This design was run with a modified .lib file in place of the original IHP SG13G2 PDK's. Gate delays, capacitances and power were changed (see the excerpt below), so these are not the results of the original IHP SG13G2. The PDK's .lef, .gds and wire RC files are unchanged.

**config.mk**
```make
export PLATFORM = ihp-sg13g2
export DESIGN_NAME = sync_up_counter_3bit_ld
export DESIGN_NICKNAME = d
export VERILOG_FILES = /design/src/rtl/counter_pkg.sv /design/src/rtl/tff_sync.sv /design/src/rtl/sync_up_counter_3bit_ld.sv
export SDC_FILE = /design/constraint.sdc
export NUM_CORES = 1
export LEC_CHECK = 0
export BUFFER_PORTS_ARGS = -buffer_cell sg13g2_buf_2
export CORE_AREA = 20 20 83 86
export DETAILED_ROUTE_END_ITERATION = 8
export DIE_AREA = 0 0 103 106
export GPL_TIMING_DRIVEN = 0
export LIB_FILES = /design/modified/sg13g2_stdcell_typ_1p20V_25C.lib
export PLACE_DENSITY_LB_ADDON = 0.2
export SLEW_MARGIN = 5
export SYNTH_ARGS = -nofsm -noshare
export SYNTH_HDL_FRONTEND = slang
export SYNTH_HIERARCHICAL = 1
export SYNTH_SLANG_ARGS = --single-unit
```
**constraint.sdc**
```tcl
create_clock -name clk -period 3.3 [get_ports clk]
set_input_delay 0.165 -clock clk [delete_from_list [all_inputs] [get_ports clk]]
set_output_delay 0.165 -clock clk [all_outputs]
set_load 0.02 [all_outputs]
```
**src/rtl/counter_pkg.sv**
```systemverilog
// Shared constants and types for the loadable up-counter.
// Each clock edge resolves to exactly one counter action.
package counter_pkg;

    localparam int   WIDTH_DEFAULT = 3;
    localparam logic MODE_WRAP     = 1'b0;
    localparam logic MODE_SAT      = 1'b1;

    // Reset is not listed because it is handled inside the flops themselves.
    typedef enum logic [2:0] {
        ACT_HOLD = 3'd0,
        ACT_LOAD = 3'd1,
        ACT_INC  = 3'd2,
        ACT_WRAP = 3'd3,
        ACT_SAT  = 3'd4
    } cnt_action_e;

    // Decides which action is taken from the inputs sampled at the edge.
    function automatic cnt_action_e decode_action(
        input logic load,
        input logic en,
        input logic at_limit,
        input logic sat_mode
    );
        cnt_action_e act;
        act = ACT_HOLD;
        if (load) begin
            act = ACT_LOAD;
        end else if (en) begin
            if (!at_limit) begin
                act = ACT_INC;
            end else if (sat_mode == MODE_SAT) begin
                act = ACT_SAT;
            end else begin
                act = ACT_WRAP;
            end
        end
        return act;
    endfunction

endpackage

```
**src/rtl/tff_sync.sv**
```systemverilog
// Toggle flip-flop with a synchronous active-high reset.
// When t is high, the stored bit inverts on the rising edge.
module tff_sync (
    input  logic clk,
    input  logic reset,
    input  logic t,
    output logic q
);

    logic q_q;
    logic q_d;

    always_comb begin
        q_d = q_q ^ t;
    end

    always_ff @(posedge clk) begin
        if (reset) begin
            q_q <= 1'b0;
        end else begin
            q_q <= q_d;
        end
    end

    assign q = q_q;

endmodule

```
**src/rtl/sync_up_counter_3bit_ld.sv**
```systemverilog
// Up-counter with a programmable limit, wrap or saturate mode, and a parallel load.
// The count is held in toggle flops; each toggle enable is steered by the selected action.
module sync_up_counter_3bit_ld
    import counter_pkg::*;
#(
    parameter int WIDTH = WIDTH_DEFAULT
) (
    input  logic             clk,
    input  logic             reset,
    input  logic             en,
    input  logic             load,
    input  logic [WIDTH-1:0] din,
    input  logic [WIDTH-1:0] limit,
    input  logic             sat_mode,
    output logic [WIDTH-1:0] Q,
    output logic             tc,
    output logic             carry_out,
    output logic             ovf
);

    logic [WIDTH-1:0] q_bits;
    logic [WIDTH:0]   carry_chain;
    logic [WIDTH-1:0] toggle;
    logic             at_limit;
    cnt_action_e      action;
    logic             ovf_q;
    logic             ovf_d;

    assign at_limit = (q_bits == limit);

    always_comb begin
        action = decode_action(load, en, at_limit, sat_mode);
    end

    assign carry_chain[0] = 1'b1;

    genvar gi;
    generate
        for (gi = 0; gi < WIDTH; gi++) begin : g_bit
            // Bit gi flips on increment only when every lower bit is already set.
            assign carry_chain[gi+1] = carry_chain[gi] & q_bits[gi];

            always_comb begin
                toggle[gi] = 1'b0;
                case (action)
                    ACT_INC:  toggle[gi] = carry_chain[gi];
                    ACT_WRAP: toggle[gi] = q_bits[gi];
                    ACT_LOAD: toggle[gi] = q_bits[gi] ^ din[gi];
                    default:  toggle[gi] = 1'b0;
                endcase
            end

            tff_sync u_tff (
                .clk   (clk),
                .reset (reset),
                .t     (toggle[gi]),
                .q     (q_bits[gi])
            );
        end
    endgenerate

    // The overflow flag is sticky. Only a load or a reset clears it.
    always_comb begin
        ovf_d = ovf_q;
        case (action)
            ACT_LOAD: ovf_d = 1'b0;
            ACT_WRAP: ovf_d = 1'b1;
            ACT_SAT:  ovf_d = 1'b1;
            default:  ovf_d = ovf_q;
        endcase
    end

    always_ff @(posedge clk) begin
        if (reset) begin
            ovf_q <= 1'b0;
        end else begin
            ovf_q <= ovf_d;
        end
    end

    assign Q         = q_bits;
    assign tc        = at_limit;
    assign ovf       = ovf_q;
    assign carry_out = en & at_limit & ~load & (sat_mode == MODE_WRAP) & ~reset;

endmodule

```
**ihp-sg13g2_excerpts/config.mk**
```make
# Some lines of ihp-sg13g2/config.mk
# The design's config.mk overrides what is set with ?=.
export DONT_USE_CELLS += \
sg13g2_lgcp_1 \
sg13g2_sighold \
sg13g2_slgcp_1 \
sg13g2_dfrbp_2
export IO_PLACER_V ?= Metal2
export IO_PLACER_H ?= Metal3
export MIN_ROUTING_LAYER    ?= Metal2
export MAX_ROUTING_LAYER    ?= Metal5
```
**ihp-sg13g2_excerpts/tech.lef**
```lef
# Some lines of ihp-sg13g2/lef/sg13g2_tech.lef
LAYER Metal2
  TYPE ROUTING ;
  DIRECTION VERTICAL ;
  PITCH 0.48 ;
  WIDTH 0.20 ;
END Metal2
LAYER Metal3
  TYPE ROUTING ;
  DIRECTION HORIZONTAL ;
  PITCH 0.42 ;
  WIDTH 0.20 ;
END Metal3
LAYER Metal4
  TYPE ROUTING ;
  DIRECTION VERTICAL ;
  PITCH 0.48 ;
  WIDTH 0.20 ;
END Metal4
LAYER Metal5
  TYPE ROUTING ;
  DIRECTION HORIZONTAL ;
  PITCH 0.42 ;
  WIDTH 0.20 ;
END Metal5
# Some lines of ihp-sg13g2/lef/sg13g2_stdcell.lef
SITE CoreSite
  CLASS CORE ;
  SIZE 0.48 BY 3.78 ;
END CoreSite
```
**ihp-sg13g2_excerpts/setRC.tcl**
```tcl
# Some lines of ihp-sg13g2/setRC.tcl
# kohm/um and pF/um, for estimates until the routed wires are extracted.
set_layer_rc -layer Metal2 -resistance 2.53519E-03 -capacitance 1.69121E-04
set_layer_rc -layer Metal3 -resistance 1.54329E-03 -capacitance 1.82832E-04
set_layer_rc -layer Metal4 -resistance 6.31424E-04 -capacitance 1.66454E-04
set_layer_rc -layer Metal5 -resistance 6.84051E-04 -capacitance 8.57431E-05
set_wire_rc -signal -resistance 2.07259E-03 -capacitance 1.73072E-04
set_wire_rc -clock -resistance 2.48603E-03 -capacitance 1.44812E-04
```
**ihp-sg13g2_excerpts/modified/cells.lib**
```liberty
/* modified .lib (not the original values) */
/* An excerpt, not the whole library; the values are the modified ones that the flow read. It holds,
   for a selection of cell families, the type with the most total area after synthesis (run 1). It
   also covers part of the worst setup path after layout (run 1). Delay tables are given for some
   arcs of that path, cut to the rows and columns near its slews and loads. Where several tables fit
   an arc's edges, the slowest sets its delay; tables that set no delay on this path are left out.
   Further tables are examples, with their first few index points only. Everything else is left out.
   */
/* /design/modified/sg13g2_stdcell_typ_1p20V_25C.lib (modified) */
library (sg13g2_stdcell_typ_1p20V_25C) {
  delay_model : table_lookup;
  capacitive_load_unit (1,pf);
  leakage_power_unit : "1pW";
  time_unit : "1ns";
  voltage_unit : "1V";
  nom_voltage : 1.2;
  power_lut_template (POWER_7x7ds1) {
    variable_1 : input_transition_time;
    variable_2 : total_output_net_capacitance;
  }
  lu_table_template (TIMING_DELAY_7x7ds1) {
    variable_1 : input_net_transition;
    variable_2 : total_output_net_capacitance;
  }
  power_lut_template (passive_POWER_7x1ds1) {
    variable_1 : input_transition_time;
  }
  cell (sg13g2_a21oi_2) {
    area : 14.5152;
    cell_leakage_power : 105.315;
    pin (Y) {
      direction : "output";
      function : "!((A1*A2)+B1)";
      timing () {
        related_pin : "A1";
        timing_sense : negative_unate;
        timing_type : combinational;
        cell_rise (TIMING_DELAY_7x7ds1) {
          index_1 ("0.0186, 0.0966, 0.174");
          index_2 ("0.001, 0.0468, 0.078");
          values ( \
            "0.0341514, 0.142816, 0.215202", \
            "0.0538383, 0.168714, 0.241468", \
            "0.0641917, 0.190417, 0.264086" \
          );
        }
      }
    }
    pin (A1) {
      direction : "input";
      capacitance : 0.00575491;
      rise_capacitance : 0.00570053;
      fall_capacitance : 0.00580928;
    }
    pin (A2) {
      direction : "input";
      capacitance : 0.00601948;
      rise_capacitance : 0.00610965;
      fall_capacitance : 0.00592931;
    }
    pin (B1) {
      direction : "input";
      capacitance : 0.00558371;
      rise_capacitance : 0.00572383;
      fall_capacitance : 0.00544357;
    }
  }
  cell (sg13g2_buf_2) {
    area : 9.072;
    pin (X) {
      direction : "output";
      function : "A";
      timing () {
        related_pin : "A";
        timing_sense : positive_unate;
        timing_type : combinational;
        cell_rise (TIMING_DELAY_7x7ds1) {
          index_1 ("0.0186, 0.0966, 0.174");
          index_2 ("0.001, 0.0468, 0.078");
          values ( \
            "0.0790563, 0.177945, 0.239653", \
            "0.131847, 0.232259, 0.2939", \
            "0.166004, 0.268505, 0.33024" \
          );
        }
      }
    }
    pin (A) {
      direction : "input";
      capacitance : 0.00191206;
      rise_capacitance : 0.00194399;
      fall_capacitance : 0.00188013;
    }
  }
  cell (sg13g2_dfrbpq_1) {
    area : 48.9888;
    cell_leakage_power : 398.202;
    pin (Q) {
      direction : "output";
      function : "IQ";
      timing () {
        related_pin : "CLK";
        timing_sense : non_unate;
        timing_type : rising_edge;
        cell_rise (TIMING_DELAY_7x7ds1) {
          index_1 ("0.0186, 0.0966, 0.174");
          index_2 ("0.0234, 0.039");
          values ( \
            "0.327903, 0.392011", \
            "0.384359, 0.448638", \
            "0.42217, 0.486433" \
          );
        }
      }
    }
    pin (CLK) {
      direction : "input";
      capacitance : 0.00252041;
      rise_capacitance : 0.00270211;
      fall_capacitance : 0.00230842;
      internal_power () {
        rise_power (passive_POWER_7x1ds1) {
          index_1 ("0.0186, 0.0966");
          values ( \
            "0.0118201, 0.0114067" \
          );
        }
      }
    }
    pin (D) {
      direction : "input";
      capacitance : 0.00129185;
      rise_capacitance : 0.00128267;
      fall_capacitance : 0.00130105;
    }
    pin (RESET_B) {
      direction : "input";
      capacitance : 0.00462886;
      rise_capacitance : 0.0046379;
      fall_capacitance : 0.00462133;
    }
    ff (IQ,IQN) {
      clear : "RESET_B'";
      clocked_on : "CLK";
      next_state : "D";
    }
  }
  cell (sg13g2_inv_2) {
    area : 7.2576;
    cell_leakage_power : 71.7949;
    pin (Y) {
      direction : "output";
      function : "!(A)";
      timing () {
        related_pin : "A";
        timing_sense : negative_unate;
        timing_type : combinational;
        cell_rise (TIMING_DELAY_7x7ds1) {
          index_1 ("0.0186, 0.0966");
          index_2 ("0.001, 0.0468");
          values ( \
            "0.0150207, 0.0708138", \
            "0.0282773, 0.106441" \
          );
        }
      }
    }
    pin (A) {
      direction : "input";
      capacitance : 0.00550463;
      rise_capacitance : 0.00560311;
      fall_capacitance : 0.00540615;
    }
  }
  cell (sg13g2_nand3_1) {
    area : 9.072;
    cell_leakage_power : 40.9769;
    pin (Y) {
      direction : "output";
      function : "!(A*B*C)";
      timing () {
        related_pin : "C";
        timing_sense : negative_unate;
        timing_type : combinational;
        cell_fall (TIMING_DELAY_7x7ds1) {
          index_1 ("0.0966, 0.174, 0.3294");
          index_2 ("0.001, 0.0234");
          values ( \
            "0.0679722, 0.183486", \
            "0.081909, 0.20515", \
            "0.101064, 0.242252" \
          );
        }
      }
      internal_power () {
        related_pin : "C";
        rise_power (POWER_7x7ds1) {
          index_1 ("0.0186, 0.0966, 0.174");
          index_2 ("0.001, 0.0234");
          values ( \
            "0.00449375, 0.00451653", \
            "0.00408809, 0.00431266", \
            "0.00420252, 0.00420489" \
          );
        }
      }
    }
    pin (A) {
      direction : "input";
      capacitance : 0.00273578;
      rise_capacitance : 0.00276995;
      fall_capacitance : 0.00270161;
    }
    pin (B) {
      direction : "input";
      capacitance : 0.00285902;
      rise_capacitance : 0.00295916;
      fall_capacitance : 0.00275887;
    }
    pin (C) {
      direction : "input";
      capacitance : 0.00283021;
      rise_capacitance : 0.00294524;
      fall_capacitance : 0.00271519;
    }
  }
  cell (sg13g2_nor2_1) {
    area : 7.2576;
    cell_leakage_power : 64.6803;
    pin (Y) {
      direction : "output";
      function : "!(A+B)";
    }
    pin (A) {
      direction : "input";
      capacitance : 0.00288865;
      rise_capacitance : 0.00286157;
      fall_capacitance : 0.00291572;
    }
    pin (B) {
      direction : "input";
      capacitance : 0.00277311;
      rise_capacitance : 0.00284313;
      fall_capacitance : 0.00270307;
    }
  }
  cell (sg13g2_nor4_2) {
    area : 21.7728;
    pin (Y) {
      direction : "output";
      function : "!(A+B+C+D)";
      timing () {
        related_pin : "C";
        timing_sense : negative_unate;
        timing_type : combinational;
        cell_rise (TIMING_DELAY_7x7ds1) {
          index_1 ("0.0966, 0.174");
          index_2 ("0.001, 0.0468");
          values ( \
            "0.14626, 0.498639", \
            "0.166472, 0.529485" \
          );
        }
      }
    }
    pin (A) {
      direction : "input";
      capacitance : 0.00547094;
      rise_capacitance : 0.00540773;
      fall_capacitance : 0.00553413;
    }
    pin (B) {
      direction : "input";
      capacitance : 0.0054313;
      rise_capacitance : 0.00541482;
      fall_capacitance : 0.00544778;
    }
    pin (C) {
      direction : "input";
      capacitance : 0.00538846;
      rise_capacitance : 0.00541514;
      fall_capacitance : 0.00536177;
    }
    pin (D) {
      direction : "input";
      capacitance : 0.00525727;
      rise_capacitance : 0.00543275;
      fall_capacitance : 0.0050818;
    }
  }
  cell (sg13g2_tiehi) {
    area : 7.2576;
    cell_leakage_power : 26.1297;
    pin (L_HI) {
      direction : "output";
      function : "1";
    }
  }
  cell (sg13g2_xnor2_1) {
    area : 14.5152;
    cell_leakage_power : 146.075;
    pin (Y) {
      direction : "output";
      function : "!(A^B)";
      timing () {
        related_pin : "A";
        timing_sense : positive_unate;
        timing_type : combinational;
        when : "B";
        cell_rise (TIMING_DELAY_7x7ds1) {
          index_1 ("0.0966, 0.174, 0.3294");
          index_2 ("0.001, 0.0234");
          values ( \
            "0.131966, 0.219549", \
            "0.158883, 0.247877", \
            "0.197789, 0.289594" \
          );
        }
      }
      internal_power () {
        related_pin : "B";
        rise_power (POWER_7x7ds1) {
          index_1 ("0.0186, 0.0966, 0.174");
          index_2 ("0.001, 0.0234, 0.039");
          values ( \
            "0.0156707, 0.0156056, 0.01525", \
            "0.0150064, 0.015317, 0.0152415", \
            "0.0150174, 0.0153444, 0.0152361" \
          );
        }
      }
    }
    pin (A) {
      direction : "input";
      capacitance : 0.00590288;
      rise_capacitance : 0.00593773;
      fall_capacitance : 0.00586803;
    }
    pin (B) {
      direction : "input";
      capacitance : 0.00534273;
      rise_capacitance : 0.00536509;
      fall_capacitance : 0.00532036;
    }
  }
}
```
# results with the modified .lib
* Cells and area after synthesis (run 1), for the excerpt's cell types
Cells by type:
- dfrbpq_1 | count 4, total area 196.0 um^2
- xnor2_1 | count 6, total area 87.1 um^2
- nand3_1 | count 6, total area 54.4 um^2
- nor2_1 | count 4, total area 29.0 um^2
- tiehi | count 4, total area 29.0 um^2
- nor4_2 | count 1, total area 21.8 um^2
- a21oi_2 | count 1, total area 14.5 um^2
- inv_2 | count 1, total area 7.3 um^2
- other types (8) | count 12, total area 134.3 um^2
- total | count 39, total area 573.4 um^2

* Cell delays on the worst setup path of the routed design (run 1)
With extracted wires. A load is pins plus wire; the timer also models wire resistance, so a delay can differ from the table's value at that load.
Launch: kind reg-to-output, launch clock arrival 0.1934 ns
Arc by arc:
- dfrbpq_1 | pins CLK->Q, edges rise->rise, wire delay to the input 0.0000 ns, slew at the input 0.0431 ns, output load 0.0377 pF, arc delay 0.4040 ns
- xnor2_1 | pins A->Y, edges rise->rise, wire delay to the input 0.0008 ns, slew at the input 0.2338 ns, output load 0.0034 pF, arc delay 0.1837 ns
- nand3_1 | pins C->Y, edges rise->fall, wire delay to the input 0.0000 ns, slew at the input 0.1040 ns, output load 0.0212 pF, arc delay 0.1742 ns
- nor4_2 | pins C->Y, edges fall->rise, wire delay to the input 0.0002 ns, slew at the input 0.1628 ns, output load 0.0051 pF, arc delay 0.1957 ns
- buf_2 | pins A->X, edges rise->rise, wire delay to the input 0.0000 ns, slew at the input 0.1490 ns, output load 0.0222 pF, arc delay 0.2018 ns
At the end point: data arrival time 1.3542 ns, data required time 3.1350 ns, setup slack 1.7808 ns

# results with the modified .lib
==> results of run 1 <==
## path summary, 6_finish.rpt
| check | startpoint | slack [ps] | depth (start not counted) | end |
|---|---|---|---|---|
| worst max-delay path | g_bit[0].u_tff/q$_SDFF_PP0_ | 1780 | 4 | carry_out |
| worst min-delay path | en | 210 | 3 | ovf$_SDFFE_PP0P_ |
| worst min register to register | ovf$_SDFFE_PP0P_ | 400 | 2 | ovf$_SDFFE_PP0P_ |
| worst max register to register | g_bit[0].u_tff/q$_SDFF_PP0_ | 1940 | 7 | g_bit[0].u_tff/q$_SDFF_PP0_ |
## placed cells by master, fill, tap and decap left out
cell       n
nand2_1    2
nand2b_1   2
tiehi      4
nand3_1    6
inv_2      1
xnor2_1    6
nor4_2     1
a21oi_2    1
dfrbpq_1   4
nand4_1    1
a21o_1     1
buf_2     19
nor3_2     1
xor2_1     3
nor2_1     4
nor2b_1    1
a21oi_1    1
## flip-flops by register name, summed over array words and instances (netlist names)
register,cells
g_bit.u_tff/q,3
ovf,1
## tightest hold or removal path: cells and delay by family
kind,cells,cell delay (ps)
buffers and inverters,1,100
AOI/OAI and AO/OA,1,50
and+or+nand+nor,1,40
## routing by layer
layer   part of all wire  vias to the layer above  global-route usage
Metal4            0.0052                        0                   0
Metal1                 -                      165                   -
Metal3              0.48                        2             0.03259
Metal2              0.52                      119             0.04690
Metal5                 0                        -                   0
## power by group
part           total (mW)  switching [mW]  internal, mW
Clock              0.0346          0.0112        0.0233
Sequential         0.0948          0.0109        0.0839
Combinational      0.0746          0.0275        0.0471
## kinds of logic (layout without fill, tap and decap cells)
kind of cell	count (synthesis)	count (layout)
AOI/OAI and AO/OA	3	3
and+or+nand+nor	18	18
xor gates and xnor gates	9	9
other	4	4
buffers and inverters	1	20
DFF	4	4
## cell type report
class / count / area [µm²]
Timing Repair Buffer: 16 / 145.2
Multi-Input combinational cell: 30 / 341.1
Inverter: 1 / 7.258
Clock buffer: 3 / 27.22
Tie cell: 4 / 29.03
Fill cell: 282 / 3028
Sequential cell: 4 / 196.0
## stage by stage
| step | hold slack [ps] | utilization | total power [mW] |
|---|---|---|---|
| after floorplan | 244.3 | - | 0.1476 |
| after global placement | 371.3 | 0.1904 | 0.1716 |
| after detailed placement | 379.2 | 0.1904 | 0.1716 |
| after CTS | 205.8 | 0.1976 | 0.2066 |
| after global routing | 204.7 | 0.1976 | 0.2163 |
| final | 206.7 | 0.1976 | 0.2040 |
==> impl_metrics.env, run 1 <==
export IMPL_status="finished clean"
export IMPL_period_needed_ps=1519
export IMPL_worstPathCellList="xnor2_1 -> nand3_1 -> nor4_2 -> buf_2"
export IMPL_drv_fanout=0
export IMPL_finalSetupTns_ps=0
export IMPL_antenna_cells=0
export IMPL_cpMaxStageDelayCell="dfrbpq_1"
export IMPL_power_density_mw_per_mm2=273.6
export IMPL_clockBufferDepth=2
export IMPL_syn_nets=50
export IMPL_hpwlAfterDp_um=1132
export IMPL_ir_worst_vdd_mv=1.248
export IMPL_yosysTopAreaCell="dfrbpq_1"
export IMPL_yosysTopAreaCellShare=0.3418
export IMPL_cp_end_kind="output pin"
export IMPL_h_tree_depth=1
export IMPL_die_width_um=103
export IMPL_fin_area_um2=745.7
export IMPL_grt_pass1_wl_um=2145
export IMPL_yosys_warnings=6
export IMPL_netlist_top_cells_count="nand3_1, xnor2_1, dfrbpq_1, nor2_1, tiehi"
export IMPL_vias=286
export IMPL_viasPerCell=4.931
export IMPL_setup_viol=0
export IMPL_antenna_left=0
export IMPL_cp_top_family="flip-flops"
export IMPL_max_freq_mhz=658.2
export IMPL_finalMaxSlewViolations=0
export IMPL_tightest_slew_ps=233.8
export IMPL_io_buffers=16
export IMPL_synth_cell_types=16
export IMPL_synth_compound_area_frac=0.06329
export IMPL_hold_viol=0
export IMPL_drtPass1Iterations=4
export IMPL_ys_flop_type="dfrbpq_1"
export IMPL_die_h_um=106
export IMPL_p_leak_nw=87.25
export IMPL_drc=0
export IMPL_root_buffer="buf_2"
export IMPL_num_rows=16
export IMPL_synth_comb_area_leader="simple AND/OR/NAND/NOR gates"
export IMPL_synth_simple_area_share=0.3038
export IMPL_ys_seq_elements=4
export IMPL_crit_path_max_incr_delay_ps=400
export IMPL_syn_avg_cell_area_um2=14.70
export IMPL_synth_xor_area_frac=0.2278
export IMPL_synth_area_um2=573.4
export IMPL_final_cells=58
export IMPL_clk_pin_slew_ps=40
export IMPL_clock_sinks=4
export IMPL_cts_setup_buffers=0
export IMPL_metal3_length_um=647
export IMPL_synth_top_cells_by_area="dfrbpq_1, xnor2_1, nand3_1"
export IMPL_cp_required_ps=3130
export IMPL_relSlewSlack=0.9068
export IMPL_dieArea_mm2=0.01092
export IMPL_finClkSkew_ps=2.260
export IMPL_place_area_um2=718.5
export IMPL_netlist_instances=39
export IMPL_antenna_found_initial=0
export IMPL_start_kind="register"
export IMPL_grt_pass1_vias=327
export IMPL_ctsResizeCount=0
export IMPL_drive_above_1_share=0.3966
export IMPL_max_cap_violations=0
export IMPL_overflow=0
export IMPL_critPathArrivalTime_ps=1350
export IMPL_cts_hold_fix_buffers=0
export IMPL_crit_buf_inv=1
export IMPL_rsz0062_at_grt="no"
export IMPL_cp_max_fo=7
export IMPL_wl_metal2_um=697
export IMPL_worstSetupPathType="register to output pin"
export IMPL_wire_per_inst_um=23.33
export IMPL_synth_seq_area_share=0.3418
export IMPL_placed_cells=55
export IMPL_core_area_mm2=0.003774
export IMPL_final_setup_worst_slack_ps=1781
export IMPL_synth_area_mux_share=0
export IMPL_place_congestion=0.5005
export IMPL_first_iter_violations=9
export IMPL_taps=0
export IMPL_clock_latency_ps=190
export IMPL_routed_wl_um=1353
export IMPL_wl_metal4_um=7
export IMPL_grtUsageTotal=0.01936
export IMPL_cts_tree="built"
export IMPL_nets=71
export IMPL_hold_path_class="input pin to register"
export IMPL_start_util=0.1519
export IMPL_grt_max_degree=8
export IMPL_dp_slack_ps=1933
export IMPL_cts_buffers=3
export IMPL_area_growth_pct=30.06
export IMPL_fin_crit_sh=0.4604
export IMPL_io_pins=17
(Power assumes the default switching activity.)
==> run 2, diff against run 1 <==
==> constraint.sdc (replaced) <==
create_clock -name clk -period 1.3 [get_ports clk]
set_input_delay 0.065 -clock clk [delete_from_list [all_inputs] [get_ports clk]]
set_output_delay 0.065 -clock clk [all_outputs]
set_load 0.02 [all_outputs]
# results with the modified .lib
==> run 2 against run 1 <==
Effect of this change:
- cell count up 12%
- die area did not move
- wire length rose by 5.7%
- core utilization increased by 1.5 points
- register-to-register slack worse by 1900 ps
- clock skew down 2.0 ps
- sequential power increased by 140%
- sequential share of layout area down 1.2 points
- critical path type unchanged
==> impl_metrics.env, run 2 (synthesis results as in run 1) <==
export IMPL_clockBufferDepth=2
export IMPL_drive_above_1_share=0.4154
export IMPL_core_area_mm2=0.003774
export IMPL_status="finished clean"
export IMPL_antenna_cells=0
export IMPL_relSlewSlack=0.9256
export IMPL_drv_fanout=0
export IMPL_cp_required_ps=1240
export IMPL_clk_pin_slew_ps=50
export IMPL_hold_ws_ps=89.21
export IMPL_start_util=0.1519
export IMPL_p_leak_nw=84.80
export IMPL_cts_hold_fix_buffers=0
export IMPL_dieArea_mm2=0.01092
export IMPL_worstSetupPathType="register to output pin"
export IMPL_cp_end_kind="output pin"
export IMPL_wire_per_inst_um=22.00
export IMPL_finalMaxSlewViolations=0
export IMPL_fin_crit_sh=0.9398
export IMPL_hold_viol=0
export IMPL_start_kind="register"
export IMPL_area_growth_pct=40.19
export IMPL_tightest_slew_ps=186.6
export IMPL_viasPerCell=4.569
export IMPL_finClkSkew_ps=0.2680
export IMPL_wl_metal2_um=696
export IMPL_max_cap_violations=0
export IMPL_overflow=0
export IMPL_metal3_length_um=727
export IMPL_power_density_mw_per_mm2=699.8
export IMPL_utilization=0.2130
export IMPL_hold_path_class="input pin to register"
export IMPL_vias=297
export IMPL_antenna_found_initial=0
export IMPL_grt_max_degree=7
export IMPL_die_h_um=106
export IMPL_finalSetupTns_ps=0
export IMPL_routed_wl_um=1430
export IMPL_grtUsageTotal=0.02090
export IMPL_hpwlAfterDp_um=1127
export IMPL_critPathArrivalTime_ps=1160
export IMPL_grt_pass1_vias=346
export IMPL_h_tree_depth=1
export IMPL_drc=0
export IMPL_root_buffer="buf_2"
export IMPL_setup_viol=0
export IMPL_place_congestion=0.5426
export IMPL_first_iter_violations=9
export IMPL_dp_slack_ps=44.10
export IMPL_clock_latency_ps=200
export IMPL_placed_cells=55
export IMPL_antenna_left=0
export IMPL_ir_worst_vdd_mv=2.343
export IMPL_num_rows=16
export IMPL_cp_max_fo=4
export IMPL_wl_metal4_um=7
export IMPL_drtPass1Iterations=2
export IMPL_period_needed_ps=1222
export IMPL_final_cells=65
export IMPL_grt_pass1_wl_um=2152
export IMPL_clock_sinks=4
export IMPL_fin_area_um2=803.8
export IMPL_place_area_um2=723.9
export IMPL_io_pins=17
export IMPL_cts_tree="built"
export IMPL_layout_commonest_cell="buf_2"
export IMPL_final_setup_worst_slack_ps=78.31
export IMPL_max_freq_mhz=818.5
export IMPL_layout_common_cells="buf_2, xnor2_1, nand3_1, buf_1"
export IMPL_cts_buffers=3
export IMPL_rsz0062_at_grt="yes"
export IMPL_nets=77
export IMPL_io_buffers=16
export IMPL_taps=0
export IMPL_largest_reg_flops=3
export IMPL_p_total_mw=0.5625
export IMPL_die_width_um=103
## run 2: cell types whose count changed in the layout (fill, tap and decap cells not counted), sizes merged
cell	delta
buf	+7
## run 2: path summary, 6_finish.rpt
kind | from | endpoint | slack, ps | cells after the start
worst max-delay path | g_bit[2].u_tff/q$_SDFF_PP0_ | carry_out | 80 | 5
worst min-delay path | en | ovf$_SDFFE_PP0P_ | 90 | 3
worst max register to register | g_bit[2].u_tff/q$_SDFF_PP0_ | g_bit[0].u_tff/q$_SDFF_PP0_ | 80 | 8
worst min register to register | ovf$_SDFFE_PP0P_ | ovf$_SDFFE_PP0P_ | 400 | 2
## run 2: layout make-up
type | count | area, µm²
tie | 4 | 29.03
inverter | 1 | 7.258
timing repair buffer | 22 | 190.5
clock buffer | 4 | 34.47
multi-input combinational | 30 | 341.1
sequential | 4 | 201.4
fill | 295 | 2970
## run 2: power by group
| part | internal [mW] | switching (mW) | total (mW) |
|---|---|---|---|
| sequential | 0.217 | 0.0109 | 0.228 |
| combinational | 0.138 | 0.0906 | 0.228 |
| clock | 0.0706 | 0.0353 | 0.106 |
| total | 0.426 | 0.137 | 0.562 |
## run 2: repair_timing
action | in CTS | in global routing
setup endpoints to repair | 1 | 4
pin swaps | 2 | 4
setup buffers | 3 | 3
cloned | 0 | 0
gates resized for setup | 0 | 0
## run 2: layer usage
layer | track usage | share of wire | vias to the layer above
Metal5 | 0 | 0 | -
Metal4 | 0 | 0.0049 | 0
Metal3 | 0.03818 | 0.51 | 2
Metal2 | 0.04644 | 0.49 | 116
Metal1 | - | - | 179
## run 2: critical path, cell delays in order (launching register included)
cell,delay (ps)
dfrbpq_2,310
xnor2_1,130
nand3_1,80
buf_2,140
nor4_2,110
buf_2,190
